File: src/rtl/alu_sub_pkg.sv
// Shared types and sizing helpers for the multi-cycle carry-skip subtractor.
package alu_sub_pkg;

  typedef enum logic [1:0] {
    IDLE = 2'd0,
    RUN  = 2'd1,
    DONE = 2'd2
  } state_t;

  localparam int SUB_DEF_WIDTH = 32;
  localparam int SUB_DEF_BLOCK = 4;

  function automatic int slice_count(input int w, input int b);
    return w / b;
  endfunction

endpackage

File: src/rtl/skip_slice.sv
// One BLOCK-bit carry-skip slice of a + ~b: ripple sum, with the block carry
// bypassed straight from cin whenever every bit propagates.
module skip_slice #(
  parameter int BLOCK = 4
) (
  input  logic [BLOCK-1:0] a_s,
  input  logic [BLOCK-1:0] nb_s,
  input  logic             cin,
  output logic [BLOCK-1:0] s,
  output logic             cout,
  output logic             skip
);

  logic [BLOCK-1:0] p;
  logic             rc;

  always_comb begin
    p  = a_s ^ nb_s;
    rc = cin;
    s  = '0;
    for (int i = 0; i < BLOCK; i++) begin
      s[i] = p[i] ^ rc;
      rc   = (a_s[i] & nb_s[i]) | (p[i] & rc);
    end
    skip = &p;
    cout = skip ? cin : rc;
  end

endmodule

File: src/rtl/skip_block_subtractor.sv
// Multi-cycle a - b, one carry-skip slice per cycle, LSB slice first.
// Define SUB_SKIP_STATS_EN to add the skip_cnt port and skipped-block counter.
module skip_block_subtractor
  import alu_sub_pkg::*;
#(
  parameter int WIDTH = SUB_DEF_WIDTH,
  parameter int BLOCK = SUB_DEF_BLOCK
) (
  input  logic             clk,
  input  logic             rst,
  input  logic             in_valid,
  output logic             in_ready,
  input  logic [WIDTH-1:0] a,
  input  logic [WIDTH-1:0] b,
  output logic             out_valid,
  input  logic             out_ready,
  output logic [WIDTH-1:0] diff,
  output logic             borrow,
  output logic             zero,
  output logic             neg,
  output logic             ovf
`ifdef SUB_SKIP_STATS_EN
  ,
  output logic [$clog2(WIDTH/BLOCK):0] skip_cnt
`endif
);

  localparam int N    = slice_count(WIDTH, BLOCK);
  localparam int IDXW = (N > 1) ? $clog2(N) : 1;

  if (WIDTH % BLOCK != 0) begin : g_bad_cfg
    $error("skip_block_subtractor: WIDTH must be a multiple of BLOCK");
  end

  state_t           state_q, state_d;
  logic [WIDTH-1:0] a_q, a_d, nb_q, nb_d;
  logic [WIDTH-1:0] work_q, work_d, res_q, res_d;
  logic [IDXW-1:0]  idx_q, idx_d;
  logic             carry_q, carry_d;
  logic             borrow_q, borrow_d, zero_q, zero_d;
  logic             neg_q, neg_d, ovf_q, ovf_d;

  logic [BLOCK-1:0] a_sl, nb_sl, s_sl;
  logic             cout_sl, skip_sl, last_sl;

  skip_slice #(.BLOCK(BLOCK)) u_slice (
    .a_s  (a_sl),
    .nb_s (nb_sl),
    .cin  (carry_q),
    .s    (s_sl),
    .cout (cout_sl),
    .skip (skip_sl)
  );

  // Constant part-selects keep the slice mux free of variable-width arithmetic.
  always_comb begin
    a_sl  = '0;
    nb_sl = '0;
    for (int i = 0; i < N; i++) begin
      if (idx_q == IDXW'(i)) begin
        a_sl  = a_q[i*BLOCK +: BLOCK];
        nb_sl = nb_q[i*BLOCK +: BLOCK];
      end
    end
  end

  assign last_sl = (idx_q == IDXW'(N - 1));

  always_comb begin
    state_d  = state_q;
    a_d      = a_q;
    nb_d     = nb_q;
    work_d   = work_q;
    res_d    = res_q;
    idx_d    = idx_q;
    carry_d  = carry_q;
    borrow_d = borrow_q;
    zero_d   = zero_q;
    neg_d    = neg_q;
    ovf_d    = ovf_q;
    unique case (state_q)
      IDLE: begin
        if (in_valid) begin
          a_d     = a;
          nb_d    = ~b;
          carry_d = 1'b1;
          idx_d   = '0;
          work_d  = '0;
          state_d = RUN;
        end
      end
      RUN: begin
        for (int i = 0; i < N; i++) begin
          if (idx_q == IDXW'(i)) work_d[i*BLOCK +: BLOCK] = s_sl;
        end
        carry_d = cout_sl;
        idx_d   = idx_q + 1'b1;
        if (last_sl) begin
          // Flags come from the fully assembled difference, final slice included.
          res_d    = work_d;
          borrow_d = ~cout_sl;
          zero_d   = (work_d == '0);
          neg_d    = work_d[WIDTH-1];
          ovf_d    = (a_q[WIDTH-1] == nb_q[WIDTH-1]) && (work_d[WIDTH-1] != a_q[WIDTH-1]);
          idx_d    = '0;
          state_d  = DONE;
        end
      end
      DONE: begin
        if (out_ready) state_d = IDLE;
      end
      default: state_d = IDLE;
    endcase
  end

  always_ff @(posedge clk) begin
    if (rst) begin
      state_q  <= IDLE;
      a_q      <= '0;
      nb_q     <= '0;
      work_q   <= '0;
      res_q    <= '0;
      idx_q    <= '0;
      carry_q  <= 1'b0;
      borrow_q <= 1'b0;
      zero_q   <= 1'b0;
      neg_q    <= 1'b0;
      ovf_q    <= 1'b0;
    end else begin
      state_q  <= state_d;
      a_q      <= a_d;
      nb_q     <= nb_d;
      work_q   <= work_d;
      res_q    <= res_d;
      idx_q    <= idx_d;
      carry_q  <= carry_d;
      borrow_q <= borrow_d;
      zero_q   <= zero_d;
      neg_q    <= neg_d;
      ovf_q    <= ovf_d;
    end
  end

`ifdef SUB_SKIP_STATS_EN
  logic [$clog2(N):0] skip_q, skip_d;

  always_comb begin
    skip_d = skip_q;
    if (state_q == IDLE && in_valid) skip_d = '0;
    else if (state_q == RUN && skip_sl) skip_d = skip_q + 1'b1;
  end

  always_ff @(posedge clk) begin
    if (rst) skip_q <= '0;
    else     skip_q <= skip_d;
  end

  assign skip_cnt = skip_q;
`endif

  assign in_ready  = (state_q == IDLE);
  assign out_valid = (state_q == DONE);
  assign diff      = res_q;
  assign borrow    = borrow_q;
  assign zero      = zero_q;
  assign neg       = neg_q;
  assign ovf       = ovf_q;

endmodule

File: config.mk
export PLATFORM = asap7
export DESIGN_NAME = skip_block_subtractor
export DESIGN_NICKNAME = d
export VERILOG_FILES = /design/src/rtl/alu_sub_pkg.sv /design/src/rtl/skip_slice.sv /design/src/rtl/skip_block_subtractor.sv
export SDC_FILE = /design/constraint.sdc
export NUM_CORES = 1
export LEC_CHECK = 0
export ABC_AREA = 1
export ABC_CLOCK_PERIOD_IN_PS = 1050
export BUFFER_PORTS_ARGS = -buffer_cell BUFx2_ASAP7_75t_R
export CAP_MARGIN = 25
export CELL_PAD_IN_SITES_DETAIL_PLACEMENT = 2
export CELL_PAD_IN_SITES_GLOBAL_PLACEMENT = 2
export CORE_MARGIN = 1
export CORE_UTILIZATION = 41
export CORNER = BC
export CTS_CLUSTER_SIZE = 8
export DETAILED_ROUTE_END_ITERATION = 10
export PLACE_DENSITY_LB_ADDON = 0.1
export SKIP_LAST_GASP = 1
export SYNTH_ARGS = -nofsm -noshare
export SYNTH_HDL_FRONTEND = slang
export SYNTH_SLANG_ARGS = --single-unit
File: constraint.sdc
# times in ps, capacitances in fF
create_clock -name clk -period 1050 [get_ports clk]
set_input_delay 0 -clock clk [delete_from_list [all_inputs] [get_ports clk]]
set_output_delay 0 -clock clk [all_outputs]
set_load 1 [all_outputs]
==> results of run 1 <==
## placed cells by master, fill, tap and decap left out, types with 13 or more instances in the layout
cell      count
NOR2x1       47
OA21x2      102
OA211x2      13
BUFx2       396
OAI21x1      43
AOI21x1      42
AO21x1       51
AND2x2       29
DFFHQNx1    137
BUFx10       16
AO32x1       21
NAND2x1      49
INVx1        99
## path summary, 6_finish.rpt
kind | from | end | slack, ps | depth (start not counted)
setup / recovery | idx_q[2]$_SDFFE_PP0P_ | zero$_SDFFE_PP0P_ | 375 | 18
hold / removal | b[12] | nb_q[12]$_SDFFE_PP0P_ | 0.3 | 7
hold reg to reg | borrow$_SDFFE_PP0P_ | borrow$_SDFFE_PP0P_ | 44 | 1
setup reg to reg | idx_q[2]$_SDFFE_PP0P_ | zero$_SDFFE_PP0P_ | 375 | 18
## power by group through the flow
stage               sequential, W  clock (W)  combinational [W]
detailed placement       0.000220          0          0.0000729
global placement         0.000220          0          0.0000720
CTS                      0.000214   0.000274          0.0000913
global route             0.000216   0.000283           0.000109
finish                   0.000216   0.000279           0.000107
floorplan                0.000218          0          0.0000610
## metal layers
metal	routed length, µm	share of wire (%)	global-route usage [%]
M5	141	3.5	2.67
M7	0	0	0
M4	377	9.5	2.67
M6	1	0.025	0
M3	2010	51	27.3
M2	1440	36	26.8
## sequential cells by signal (all words and copies together), names as in the netlist, 2 cells and up
name,flops
diff,32
nb_q,32
work_q,32
idx_q,3
a_q,32
state_q,2
## per-stage QoR
step                cells  total power (W)  utilization, %
global route         1255         0.000608            56.5
detailed placement    932         0.000293            44.5
CTS                  1160         0.000580            53.6
global placement      931         0.000292            44.3
finish               1255         0.000602            56.5
floorplan             763         0.000279               -
## worst max-delay path, stage by stage, from the launching register on
cell	delay (ps)
DFFHQNx1	95
INVx3	59
NAND2x2	60
NOR2x1	17
AO21x1	20
AO221x1	25
NOR2x1	12
FAx1	21
FAx1	26
INVx1	16
FAx1	25
FAx1	145
INVx1	41
OAI21x1	26
NOR2x1	15
NAND2x1	14
NOR2x1	10
NAND3x1	14
OAI21x1	9
## kinds of logic (layout without fill, tap and decap cells)
logic type                 after synthesis  in the layout  synth area share (%)
AOI/OAI and AO/OA                      296            296                  32.9
and+or+nand+nor                        164            164                  16.3
buffers and inverters                  162            540                  9.55
DFF                                    137            137                  40.5
adders and majority gates                4              4                 0.828
## layout make-up
type | count | area share, %
Multi-Input combinational cell | 464 | 36.7
Sequential cell | 137 | 29.8
Timing Repair Buffer | 400 | 22.0
Clock buffer | 27 | 4.86
Inverter | 108 | 3.66
Tap cell | 114 | 2.48
Clock inverter | 5 | 0.554
==> run metrics, run 1 <==
Clock Skew 5.42 ps; Int Power 0.000437 W; Syn Inst Count 763; # IOs 106; Final GP Congestion 0.565; initial core utilization 41.5%; wire per inst between 3 and 4 µm; Leak Pwr 84.7 nW; Vias 9363; slew at the pin with the worst max-slew slack 233 ps; Comb power frac between 15 and 20%; total die area 307 µm²; post-synth cell types 32; dpl ws roughly 380 ps; Die Y about 18 µm; Peak VDD IR 2040 µV; first-pass GRT wire length 4.72 mm; area occupied by multi-input gates 49.3 µm²; critical path arrival ~730 ps; Yosys top cell area share 40.5%; Cell Area, Placed 106 µm²; CTS clk-pin slew, worst paths approximately 14 ps; drt initial violations 217; Fin. Hold Viols 0; Post-CTS Hold Buffers 196; DIE WIDTH 17.5 µm; post-route setup slack 375 ps; DRC 0; Filler Cell Count 1688; max_slew headroom 27.1%; RSZ-0062 raised after global routing false; MaxCap Viol Count 0; PwrDens 4480 nW/µm²; WL final 3.98 mm; most instantiated cells after synthesis 137 x DFFHQNx1, 102 x OA21x2, 101 x INVx1; core area 238 µm²; kind of critical path reg -> reg; Setup-failing EPs final 0; insertion delay to the later sink of the worst-skew pair 65 ps; Hold WC Path Type in -> reg; Yosys top cell by area DFFHQNx1; minimum clock period 675 ps; # diodes 0; Design Area, Final 134 µm²; largest net degree at the start of global routing 66; H-tree lvl count 4; CP required 1110 ps; vias in the first global route 8338; final worst-path cycle share roughly 64%; P_sw 0.000164 W; P&R area growth vs syn 36.1%; GRT Total Usage ~12%; Seq. cell area 39.9 µm²; max frequency 1480 MHz; GR Overflow Total 0; CP max FO 21; Worst setup SP type flip-flop; Seq cells post-synth 137; Post-CTS Resized 0; Detail Placement HPWL 1.73 mm; ys async rst share 0%; share of total power in the clock network between 40 and 50%; clock sinks 137; top_reg_cell synth DFFHQNx1; Via density around 7.5; Sequential Power Share 35.9%; Worst setup EP type flip-flop; Longest Clk Path Bufs 2; sequential element share of the synthesized area 40.5%; Root Buffer BUFx4; count leader, synth DFFHQNx1; nets 1200; fraction of layout cells with a size suffix above 1 a little over half; DRT antenna net count 0; setup bufs post-CTS 0; setup_tns 0 ps; Sw Share about 27%; hold slack roughly 0.27 ps; largest cells by area after synthesis DFFHQNx1 40%, OA21x2 11%, OAI21x1 5.1%, AOI21x1 5.0%, AO21x1 4.5%; Mapped Area ~99 µm²; drt pass-1 iters 4; syn_area_per_cell 0.129 µm²; row cnt 57; Inserted Clock Buffers 17; CTS tree done; status completed; Syn. warnings 1; synthesized netlist net count 835; fin. max-slew vios 0; # port buffers around 110
Note: power is estimated with default switching activity, not from simulation.
==> run 2: changes to the inputs <==
--- a/config.mk
+++ b/config.mk
@@ -6,13 +6,13 @@
 export NUM_CORES = 1
 export LEC_CHECK = 0
 export ABC_AREA = 1
-export ABC_CLOCK_PERIOD_IN_PS = 1050
+export ABC_CLOCK_PERIOD_IN_PS = 620
 export BUFFER_PORTS_ARGS = -buffer_cell BUFx2_ASAP7_75t_R
 export CAP_MARGIN = 25
 export CELL_PAD_IN_SITES_DETAIL_PLACEMENT = 2
 export CELL_PAD_IN_SITES_GLOBAL_PLACEMENT = 2
 export CORE_MARGIN = 1
-export CORE_UTILIZATION = 41
+export CORE_UTILIZATION = 34
 export CORNER = BC
 export CTS_CLUSTER_SIZE = 8
 export DETAILED_ROUTE_END_ITERATION = 10
==> constraint.sdc (replaced) <==
# times in ps, capacitances in fF
create_clock -name clk -period 620 [get_ports clk]
set_input_delay 0 -clock clk [delete_from_list [all_inputs] [get_ports clk]]
set_output_delay 0 -clock clk [all_outputs]
set_load 1 [all_outputs]
==> run metrics, run 2 (synthesis results as in run 1) <==
core area 284 µm² (was 238 µm²); drt pass-1 iters 4 (unchanged); # port buffers 105 (unchanged); Longest Clk Path Bufs 2 (unchanged); Sw Share 26.2% (was 27.3%); Worst setup EP type flip-flop (unchanged); WL final 3.36 mm (was 3.98 mm); kind of critical path reg -> reg (unchanged); wire per inst 2.59 µm (was 3.17 µm); minimum clock period 519 ps (was 675 ps); critical path arrival 572 ps (was 734 ps); Detail Placement HPWL 1.80 mm (was 1.73 mm); # diodes 0 (unchanged); Hold WC Path Type in -> reg (unchanged); Leak Pwr 86.3 nW (was 84.7 nW); share of total power in the clock network 46.4% (about the same); nets 1233 (was 1200); Peak VDD IR 2660 µV (was 2040 µV); first-pass GRT wire length 4.34 mm (was 4.72 mm); DRT antenna net count 0 (unchanged); status completed (unchanged); post-route setup slack 101 ps (was 375 ps); slew at the pin with the worst max-slew slack 211 ps (was 233 ps); r2r setup slk 101 ps (was 375 ps); hold slack 2.28 ps (was 0.273 ps); P_sw 0.000266 W (was 0.000164 W); max_slew headroom 34.1% (was 27.1%); Int Power 0.000751 W (was 0.000437 W); largest net degree at the start of global routing 66 (unchanged); drt initial violations 128 (was 217); # IOs 106 (unchanged); CTS clk-pin slew, worst paths 12 ps (was 14 ps); Final GP Congestion 0.556 (was 0.565); Post-CTS Hold Buffers 200 (was 196); most common library cell in the layout ignoring fill and taps BUFx2 (unchanged); Vias 8757 (was 9363); DRC 0 (unchanged); initial core utilization 34.8% (was 41.5%); MaxCap Viol Count 0 (unchanged); Clock Skew 5.30 ps (was 5.42 ps); setup_tns 0 ps (unchanged); GR Overflow Total 0 (unchanged); GRT Total Usage 9.48% (was 12.3%); vias in the first global route 8091 (was 8338); Inserted Clock Buffers 17 (unchanged); P&R area growth vs syn 39.0% (was 36.1%); CP max FO 21 (unchanged); Die Y 19.0 µm (was 17.5 µm); Fin. Hold Viols 0 (unchanged); Comb power frac 17.9% (was 17.8%); RSZ-0062 raised after global routing false (unchanged); H-tree lvl count 4 (unchanged); setup bufs post-CTS 0 (unchanged); Setup-failing EPs final 0 (unchanged); fraction of layout cells with a size suffix above 1 54.3% (was 52.9%); Post-CTS Resized 0 (unchanged); Sequential Power Share 35.8% (was 35.9%); insertion delay to the later sink of the worst-skew pair 64 ps (was 65 ps); CP required 673 ps (was 1110 ps); final worst-path cycle share 83.7% (was 64.3%); max frequency 1930 MHz (was 1480 MHz); clock sinks 137 (unchanged); dpl ws 112 ps (was 375 ps); DIE WIDTH 19.0 µm (was 17.5 µm); PwrDens 7420 nW/µm² (was 4480 nW/µm²); commonest non-fill, non-tap cells in the layout 426 x BUFx2, 137 x DFFHQNx1, 102 x OA21x2 (was 396 x BUFx2, 137 x DFFHQNx1, 102 x OA21x2); fin. max-slew vios 0 (unchanged); row cnt 62 (was 57); Filler Cell Count 1948 (was 1688); CTS tree done (unchanged); total die area 362 µm² (was 307 µm²); Root Buffer BUFx4 (unchanged); Via density 6.75 (was 7.46); Worst setup SP type flip-flop (unchanged)
[run 2: layout make-up]
class                   instances  area (µm²)  share of cell area, %
multi-input cells             464        49.3                   36.0
flip-flops and latches        137        39.9                   29.1
repair buffers                433        32.0                   23.3
clock buffers                  27        6.60                   4.82
inverters                     108        4.91                   3.58
well taps                     124        3.62                   2.64
clock inverters                 5       0.744                  0.542
[run 2: routing by layer]
metal,wire (µm),GRT usage [%],up-vias
M7,0,0,-
M3,1800,20.5,358
M5,100,2.33,0
M2,1300,20.9,4960
M1,-,-,3350
M4,161,2.01,89
M6,0,0,0
[run 2: critical path: stages, from the launching register on]
cell and delay [ps]:
DFFHQNx1 82, INVx3 51, NAND2x2 55, NOR2x1 17, AO21x1 19, AO221x1 24, NOR2x1 11, FAx1 19
FAx1 23, INVx1 15, FAx1 47, INVx1 43, NAND3x1 29, NAND2x1 15, NOR2x1 13, NAND2x1 8
NOR2x1 11, NAND3x1 9, OAI21x1 10
[run 2: worst paths after layout]
kind,startpoint,to,cells past startpoint
worst max register to register,idx_q[2]$_SDFFE_PP0P_,zero$_SDFFE_PP0P_,18
worst min-delay path,b[29],nb_q[29]$_SDFFE_PP0P_,7
worst min register to register,borrow$_SDFFE_PP0P_,borrow$_SDFFE_PP0P_,1
worst max-delay path,idx_q[2]$_SDFFE_PP0P_,zero$_SDFFE_PP0P_,18
[run 2: per-stage QoR]
step / instance area [µm²] / utilization (%) / cells / power [W]
4_1_cts: 128 / 45.2 / 1179 / 0.000995
3_3_place_gp: 106 / 37.4 / 946 / 0.000498
5_1_grt: 137 / 48.3 / 1298 / 0.00104
6_report: 137 / 48.3 / 1298 / 0.00102
2_1_floorplan: 98.7 / - / 763 / 0.000473
3_5_place_dp: 107 / 37.5 / 947 / 0.000500
[run 2: power by group through the flow]
stage / Sequential [W] / Combinational [W] / Clock (W)
floorplan: 0.000370 / 0.000103 / 0
global placement: 0.000373 / 0.000126 / 0
detailed placement: 0.000373 / 0.000127 / 0
CTS: 0.000363 / 0.000159 / 0.000473
global route: 0.000364 / 0.000189 / 0.000483
finish: 0.000364 / 0.000182 / 0.000472
